$ cat src/rtl/graph_seq_sink.sv
// Capture stage for the reconvergent test design: registers q1/q2/q3, counts rising
// edges of q3 with a sticky wrap flag, and decodes the serial pattern 1011 on q1.
module graph_seq_sink (
    input  logic       clk,
    input  logic       rst,
    input  logic       in1,
    input  logic       in2,
    input  logic       in3,
    output logic [3:0] cnt,
    output logic       rise,
    output logic       wrap,
    output logic       match
);

    // Flop outputs
    logic       s1;
    logic       s2;
    logic       s3;
    logic       s3d;
    logic       live;
    logic       armed;
    logic [3:0] sreg;

    // Flop inputs
    logic       s1_d;
    logic       s2_d;
    logic       s3_d;
    logic       s3d_d;
    logic       live_d;
    logic       armed_d;
    logic [3:0] sreg_d;
    logic [3:0] cnt_d;
    logic       rise_d;
    logic       wrap_d;

    // Gate-level nets
    logic       rst_n;
    logic       clr;
    logic       clr_n;
    logic       s3d_n;
    logic       s3_n;
    logic       edge_raw;
    logic       re;
    logic       arm_set;
    logic       arm_or;
    logic [4:0] carry;
    logic [3:0] sum;
    logic       wrap_or;
    logic       sreg2_n;
    logic       dec_hi;
    logic       dec_lo;

    // Reset is folded into every D input, so it travels the same data paths
    // as the functional logic.
    assign rst_n = ~rst;
    assign clr   = rst | s2;
    assign clr_n = ~clr;

    assign s1_d  = rst_n & in1;
    assign s2_d  = rst_n & in2;
    assign s3_d  = rst_n & in3;
    assign s3d_d = rst_n & s3;

    // live marks that s3 holds a real post-reset sample; armed is set once that
    // sample was seen low, so in3 held high through reset release never pulses.
    assign live_d  = rst_n;
    assign s3_n    = ~s3;
    assign arm_set = live & s3_n;
    assign arm_or  = armed | arm_set;
    assign armed_d = rst_n & arm_or;

    assign s3d_n    = ~s3d;
    assign edge_raw = s3 & s3d_n;
    assign re       = edge_raw & armed;
    assign rise_d   = rst_n & re;

    // Ripple incrementer: the carry-in is the edge term, carry-out is the wrap event.
    assign carry[0] = re;
    assign sum[0]   = cnt[0] ^ carry[0];
    assign carry[1] = cnt[0] & carry[0];
    assign sum[1]   = cnt[1] ^ carry[1];
    assign carry[2] = cnt[1] & carry[1];
    assign sum[2]   = cnt[2] ^ carry[2];
    assign carry[3] = cnt[2] & carry[2];
    assign sum[3]   = cnt[3] ^ carry[3];
    assign carry[4] = cnt[3] & carry[3];

    // Clear gates the adder output, so it dominates a same-cycle increment.
    assign cnt_d[0] = clr_n & sum[0];
    assign cnt_d[1] = clr_n & sum[1];
    assign cnt_d[2] = clr_n & sum[2];
    assign cnt_d[3] = clr_n & sum[3];

    assign wrap_or = wrap | carry[4];
    assign wrap_d  = clr_n & wrap_or;

    assign sreg_d[0] = rst_n & s1;
    assign sreg_d[1] = rst_n & sreg[0];
    assign sreg_d[2] = rst_n & sreg[1];
    assign sreg_d[3] = rst_n & sreg[2];

    // Pattern decode is from sreg flops only; sreg[3] is the oldest bit.
    assign sreg2_n = ~sreg[2];
    assign dec_hi  = sreg[3] & sreg2_n;
    assign dec_lo  = sreg[1] & sreg[0];
    assign match   = dec_hi & dec_lo;

    always_ff @(posedge clk) begin
        s1    <= s1_d;
        s2    <= s2_d;
        s3    <= s3_d;
        s3d   <= s3d_d;
        live  <= live_d;
        armed <= armed_d;
        sreg  <= sreg_d;
        cnt   <= cnt_d;
        rise  <= rise_d;
        wrap  <= wrap_d;
    end

endmodule

$ cat config.mk
export PLATFORM = asap7
export DESIGN_NAME = graph_seq_sink
export DESIGN_NICKNAME = d
export VERILOG_FILES = /design/src/rtl/graph_seq_sink.sv
export SDC_FILE = /design/constraint.sdc
export NUM_CORES = 1
export LEC_CHECK = 0
export ABC_AREA = 1
export BUFFER_PORTS_ARGS = -buffer_cell BUFx2_ASAP7_75t_R
export CORE_MARGIN = 2
export CORE_UTILIZATION = 45
export CORNER = BC
export DETAILED_ROUTE_END_ITERATION = 16
export PLACE_DENSITY = 0.74
export SYNTH_ARGS = -nofsm -noshare
export SYNTH_HDL_FRONTEND = slang
export SYNTH_SLANG_ARGS = --single-unit
$ cat constraint.sdc
# times in ps, capacitances in fF
create_clock -name clk -period 320 [get_ports clk]
set_clock_uncertainty 5 [all_clocks]
set_input_delay 16 -clock clk [delete_from_list [all_inputs] [get_ports clk]]
set_output_delay 16 -clock clk [all_outputs]
set_load 10 [all_outputs]
==> impl_metrics.toml, run 1 <==
[setup_path]
end_kind = "primary output"
critPathArrivalTime_ps = 133
worstSetupPathType = "register to primary output"
crit_start = "cnt[2]"
start_kind = "register"
r2r-start = "s3"
cp_max_fo = 3
critPathRequiredTime_ps = 299

[sta]
whs_ps = 6.51
slew_viol_final = 0
finalCritPeriodShare_pct = 48.1
relSlewSlack_pct = 86.9
hold_viol_final = 0
clock.fmax_mhz = 6500
tns_ps = 0
worst_pin_slew_ps = 41.8
fin_crit_ps = 154
setup_violations = 0
grt_setup_unrepaired = "no"

[synth]
postSynthAreaPerCell_um2 = 0.152
synth_xor_area_share_pct = 1.98
synth-compound-area-share_pct = 6.27
synth_area_leaders = "DFFHQNx1 (53%), NOR2x1 (5.9%), NAND3x1 (5.4%), AND2x2 (5.0%), NOR2x2 (5.0%)"
ys_ff_latch = 16
synth_top_area_share_pct = 52.8
syn-num-nets = 63
synth_warnings = 1
synthCells = 58
synth_comb_area_leader = "simple AND/OR/NAND/NOR gates"
syn-cell-area_um2 = 8.84
netlist-cell-type-count = 17
synth_area_leader_cell = "DFFHQNx1"
ys_seq_area_share_pct = 52.8
synthSimpleGateAreaFrac_pct = 31.4
synth_fa_ha_area_share_pct = 0

[floorplanning]
die_area_um2 = 71.1
rows = 15
core_um2 = 17.7
die_x_um = 8.43
die_y_um = 8.43
initial_core_util_pct = 49.9
ios = 12

[routing]
vias_per_cell = 4.43
wl_per_cell_um = 1.04
drtIter0Drc = 8
drc = 0
ant_nets = 0
vias = 478
drtPass1Iterations = 2
routed_wl_um = 112

[global_route]
grt_remaining_overflow = 0
grt_use_total_pct = 2.13
grt_max_degree = 9
grt_pass1_vias = 456
grt_pass1_wl_um = 184

[clocking]
path_clk_slew_ps = 19
clk_latency_ps = 31
clock_path_buffers = 2
htreeDepth = 1
cts_buffers = 3
cts_tree = "done"
clock_sinks = 16
cts_resized = 0
clockRootBuffer = "BUFx2"

[cells_and_area]
final_cell_mix = "BUFx2 (21), DFFHQNx1 (16), INVx1 (9), NOR2x1 (6), AND2x2 (5)"
finish.utilization_pct = 62.6
final_common_cell = "BUFx2"
finalNetCount = 85
num_antenna_cells = 0
layout-drive-gt1-share_pct = 41.0
final_area_um2 = 11.1
fin_cells = 108
area_growth_pct = 25.6

[power]
ir_worst_vdd_mv = 2.54
p_per_area_nw_per_um2 = 11200
leakagePower_nw = 6.05

[worst_hold_path]
min_from = "rst"
hold_class = "primary input to register"

[placed_design]
post-dp-hpwl_um = 89.2
dpl_cell_area_um2 = 10.4
portBuffers = 11
placed_cells = 98
gp_congestion = 0.493

[outcome]
status = "complete, no violations"

[run]
maxCapViolCount = 0
## metal layers
layer | wire length (um) | GRT usage (%)
M7 | 0 | 0
M3 | 45 | 3.21
M6 | 0 | 0
M2 | 44 | 4.36
M4 | 13 | 1.54
M5 | 8 | 1.61
## report_power, final
part	leakage, nW	switching, mW	internal, mW
clock	0.130	0.0220	0.0128
sequential	2.60	0.00228	0.0769
combinational	3.32	0.00508	0.00492
## layout make-up
| cell class | count | area, um^2 |
|---|---|---|
| fillers | 94 | 6.62 |
| flip-flops and latches | 16 | 4.67 |
| multi-input cells | 30 | 3.50 |
| repair buffers | 18 | 1.31 |
| well taps | 30 | 0.875 |
| inverters | 11 | 0.525 |
| clock buffers | 3 | 0.219 |
## synthesized netlist by cell type
| cell type | n |
|---|---|
| NAND2x1 | 1 |
| AND3x1 | 4 |
| NOR2x2 | 3 |
| AOI21x1 | 2 |
| INVx3 | 1 |
| INVx2 | 1 |
| XOR2x1 | 1 |
| DFFHQNx1 | 16 |
| AO21x1 | 1 |
| OAI21x1 | 2 |
| AND2x2 | 5 |
| NAND3x2 | 1 |
| INVx1 | 9 |
| NOR3x1 | 1 |
| NAND3x1 | 3 |
| BUFx6f | 1 |
| NOR2x1 | 6 |
## flip-flops by register name (all words and copies together) (netlist names)
register and cells:
s1 1, rise 1, sreg 4, live 1, armed 1, s2 1, s3d 1, cnt 4
s3 1, wrap 1
## cells by family (layout without fill, tap and decap cells)
kind of cell / after synthesis / in the layout
AO/OA/AOI/OAI: 5 / 5
XOR/XNOR: 1 / 1
buffers and inverters: 12 / 32
flip-flops: 16 / 16
AND/OR/NAND/NOR: 24 / 24
## per-stage QoR
step,setup slack [ps],power (mW)
detailed placement,168,0.0901
floorplan,171,0.0889
global route,162,0.128
CTS,166,0.124
finish,166,0.124
global placement,170,0.0900
## critical path, stage by stage, from the launching register on
cell	delay [ps]
DFFHQNx1	49
INVx1	21
BUFx2	30
## worst paths after layout
kind / endpoint / depth (start not counted) / slack [ps]
worst min register to register: sreg[0] / 1 / 25
worst min-delay path: sreg[0] / 3 / 7
worst max-delay path: cnt[2] / 2 / 166
worst max register to register: cnt[2] / 5 / 172
## timing repair
item | CTS | global route
hold buffers | 4 | 3
endpoints found under the hold margin | 9 | 3
setup buffers | 0 | 0
No activity file was read; power rests on OpenSTA's default activity.
==> run 2, diff against run 1 <==
- PLACE_DENSITY: 0.74 -> 0.76
- clock period: 320 -> 130 ps (I/O delays scaled with it)
==> run 2 against run 1 <==
  * The run now ends with negative setup slack unresolved
  * Clock power grew to 3.1 times the previous value
  * Total power rose to 2.7 times the previous value
  * Die area is the same
  * Global-route usage up 0.52 points
  * Critical path depth is 1 higher
  * Sequential power is 150% higher
  * Routed wire length is 12% higher
  * Critical endpoint is now match
  * Largest power group unchanged
==> impl_metrics.toml, run 2 (synthesis gave the netlist of run 1 again) <==
[clocking]
path_clk_slew_ps = 21
clock_path_buffers = 2
clk_latency_ps = 32
clock_sinks = 16
cts_tree = "done"
cts_buffers = 3
htreeDepth = 1
clockRootBuffer = "BUFx2"

[sta]
setup_ws_ps = -2.69
relSlewSlack_pct = 89.1
slew_viol_final = 0
worst_pin_slew_ps = 34.8
clock.fmax_mhz = 7540
fin_crit_ps = 133
setup_violations = 1
finalCritPeriodShare_pct = 102
grt_setup_unrepaired = "yes"
hold_viol_final = 0

[placed_design]
gp_congestion = 0.469
portBuffers = 11
dp_slack_ps = -5.11
placed_cells = 103
post-dp-hpwl_um = 102

[setup_path]
start_kind = "register"
cp_max_fo = 2
critPathRequiredTime_ps = 119
r2r_setup_slack_ps = 0.5
critPathArrivalTime_ps = 121
end_kind = "primary output"
worstSetupPathType = "register to primary output"

[cells_and_area]
finalNetCount = 99
num_antenna_cells = 0
reg_top3 = "cnt: 4 flops, sreg: 4 flops"
final_common_cell = "BUFx2"
final_cell_mix = "BUFx2 (19), DFFHQNx1 (12), BUFx3 (11), NOR2x1 (6), INVx1 (6)"
fin_cells = 123
area_growth_pct = 46.7
layout-drive-gt1-share_pct = 58.1
fillers = 93
finish.utilization_pct = 73.2

[routing]
drtIter0Drc = 10
wl_per_cell_um = 1.02
vias_per_cell = 4.36
ant_nets = 0
drc = 0
routed_wl_um = 125
vias = 536
drtPass1Iterations = 2

[worst_hold_path]
hold_class = "primary input to register"

[outcome]
violations = "negative setup slack"
status = "finished, violations left"

[floorplanning]
die_area_um2 = 71.1
die_x_um = 8.43
core_um2 = 17.7
ios = 12
die_y_um = 8.43
initial_core_util_pct = 49.9
rows = 15

[power]
p_per_area_nw_per_um2 = 25900
leakagePower_nw = 8.68
ir_worst_vdd_mv = 8.32

[global_route]
grt_pass1_wl_um = 235
grt_remaining_overflow = 0
grt_use_total_pct = 2.65
grt_pass1_vias = 572
grt_max_degree = 10

[run]
maxCapViolCount = 0
[run 2: cell type report]
cell class | count | area, um^2 | area share (%)
multi-input combinational | 30 | 3.50 | 27.0
tap | 30 | 0.875 | 6.75
timing repair buffer | 32 | 2.95 | 22.7
sequential | 16 | 4.72 | 36.4
clock buffer | 4 | 0.335 | 2.59
inverter | 11 | 0.583 | 4.50
[run 2: path summary, 6_finish.rpt]
path / from / to / depth (start not counted)
setup / recovery: sreg[1] / match / 3
hold / removal: in3 / s3 / 4
setup reg to reg: s3 / cnt[3] / 6
hold reg to reg: s1 / sreg[0] / 1
[run 2: routing by layer]
metal  GRT usage, %  vias up  routed length [um]
M1                -      242                   -
M6                0        0                   0
M2             5.02      270                  46
M3             4.77       17                  54
M5             1.73        0                   7
M7                0        -                   0
M4             1.59        7                  16
[run 2: per-stage QoR]
stage | hold WS (ps) | area (um^2) | power, mW | setup TNS [ps]
floorplan | 3.65 | 8.89 | 0.219 | -21.0
global placement | 15.3 | 10.9 | 0.225 | -6.86
detailed placement | 15.4 | 10.9 | 0.225 | -12.8
CTS | 3.73 | 12.8 | 0.337 | -3.99
global route | 3.31 | 13.0 | 0.344 | -17.3
finish | 4.32 | 13.0 | 0.336 | -2.69
[run 2: timing repair]
action | 4_1_cts | 5_1_grt
endpoints found under the hold margin | 10 | 0
gates resized for setup | 13 | 5
setup buffers | 5 | 1
pin swaps | 0 | 1
hold buffers | 10 | 0
setup endpoints to repair | 7 | 9
[run 2: power by group]
group          internal, mW  switching (mW)
sequential            0.190         0.00421
clock                0.0497          0.0577
combinational        0.0187          0.0158
total                 0.258          0.0777
[run 2: worst max-delay path, stage by stage, from the launching register on]
cell and delay (ps):
DFFHQNx1 42, NOR2x1 10, AND3x1 20, BUFx6f 17
==> run 3, diff against run 2 <==
- clock period: 130 -> 115 ps (I/O delays scaled with it)
==> run 3 against run 2 <==
  * The run still ends with negative setup slack unresolved
  * Via count grew 14%
  * Die area unchanged
  * Routed wire length grew 32%
  * Setup slack got worse by 18 ps
  * Total power rose by 16%
  * Global-route usage grew 0.52 points
  * Flip-flop and latch count stayed put
  * Utilization is 6.5 points higher
  * Sequential share of layout area shrank 2.9 points
  * Count of clock-buffer cells in the layout unchanged
  * Cell count increased by 8.1%
  * Critical endpoint is now cnt[2]
  * Largest power group unchanged
==> impl_metrics.toml, run 3 (synthesis gave the netlist of run 1 again) <==
[outcome]
status = "finished, violations left"
violations = "negative setup slack"

[routing]
drc = 0
drtIter0Drc = 30
drtPass1Iterations = 2
wl_per_cell_um = 1.24
ant_nets = 0
routed_wl_um = 165
vias_per_cell = 4.58
vias = 609

[clocking]
cts_buffers = 3
cts_tree = "done"
clockRootBuffer = "BUFx2"
path_clk_slew_ps = 21
clk_latency_ps = 32
clock_sinks = 16
htreeDepth = 1
clock_path_buffers = 2

[floorplanning]
die_y_um = 8.43
die_x_um = 8.43
core_um2 = 17.7
die_area_um2 = 71.1
rows = 15
ios = 12
initial_core_util_pct = 49.9

[setup_path]
critPathRequiredTime_ps = 136
critPathArrivalTime_ps = 157
reg2regPathDepth = 5
reg2reg_to = "cnt[2]"
cp_max_fo = 3
r2r_setup_slack_ps = -21
end_kind = "register"
worstSetupPathType = "register to register"
start_kind = "register"
r2r-start = "armed"

[cells_and_area]
reg_top3 = "cnt: 4 flops, sreg: 4 flops"
finalNetCount = 109
final_area_um2 = 14.1
finish.utilization_pct = 79.7
final_cell_mix = "BUFx3 (20), BUFx2 (16), DFFHQNx1 (11), BUFx6f (9), NOR2x1 (6)"
layout-drive-gt1-share_pct = 65.0
final_common_cell = "BUFx3"
area_growth_pct = 59.7
fin_cells = 133
num_antenna_cells = 0

[sta]
relSlewSlack_pct = 90.3
clock.fmax_mhz = 7380
grt_setup_unrepaired = "yes"
tns_ps = -101
setup_violations = 9
setup_ws_ps = -20.5
whs_ps = 1.87
finalCritPeriodShare_pct = 118
fin_crit_ps = 136
slew_viol_final = 0
hold_viol_final = 0
worst_pin_slew_ps = 31.1

[placed_design]
portBuffers = 11
post-dp-hpwl_um = 98.2
gp_congestion = 0.490
dpl_cell_area_um2 = 10.8
placed_cells = 102
dp_slack_ps = -22.5

[global_route]
grt_pass1_vias = 638
grt_remaining_overflow = 0
grt_max_degree = 10
grt_pass1_wl_um = 277
grt_use_total_pct = 3.17

[power]
ir_worst_vdd_mv = 7.43
leakagePower_nw = 10.3
p_per_area_nw_per_um2 = 27500
total_power_mw = 0.388

[run]
maxCapViolCount = 0

[worst_hold_path]
hold_depth = 4
min_from = "in1"
hold_class = "primary input to register"
hold_path_end = "s1"
## run 3: changes by cell type in the layout (fill, tap and decap cells not counted), sizes merged
cell / delta
BUF: +10
## run 3: layout make-up
class / instances / area, um^2
timing repair buffer: 42 / 4.01
tap: 30 / 0.875
multi-input combinational: 30 / 3.50
inverter: 11 / 0.656
fill: 92 / 3.60
sequential: 16 / 4.74
clock buffer: 4 / 0.335
## run 3: worst max path at each step
| stage | start | end | slack (ps) | cells past startpoint |
|---|---|---|---|---|
| 5_1_grt | armed | cnt[2] | -24 | 5 |
| 6_report | armed | cnt[2] | -21 | 5 |
| 3_3_place_gp | armed | cnt[2] | -21 | 5 |
| 3_5_place_dp | armed | cnt[2] | -23 | 5 |
| 2_1_floorplan | armed | cnt[2] | -28 | 5 |
| 4_1_cts | sreg[0] | match | -19 | 3 |
## run 3: critical path, stage by stage, from the launching register on
cell      delay (ps)
DFFHQNx2          49
NOR2x2            15
NAND3x2           16
NOR2x2            14
XOR2x1            22
NOR2x2             8
## run 3: where the power goes
group	leakage [nW]	internal (mW)	switching, mW
registers	2.81	0.214	0.00545
clock network	0.217	0.0562	0.0668
logic	7.24	0.0260	0.0192
## run 3: per-layer routing
layer	track usage, %	vias up	routed length [um]
M1	-	263	-
M2	5.90	319	61
M3	6.46	17	81
M4	1.77	10	15
M5	1.32	0	7
M6	0	0	0
M7	0	-	0
## run 3: timing repair
action                                  4_1_cts  5_1_grt
endpoints found under the setup margin       11       13
pin swaps                                     6        7
hold buffers                                  9        0
gates cloned                                  0        0
gates resized for setup                      25        6
setup buffers                                12        6
endpoints found under the hold margin        11        0
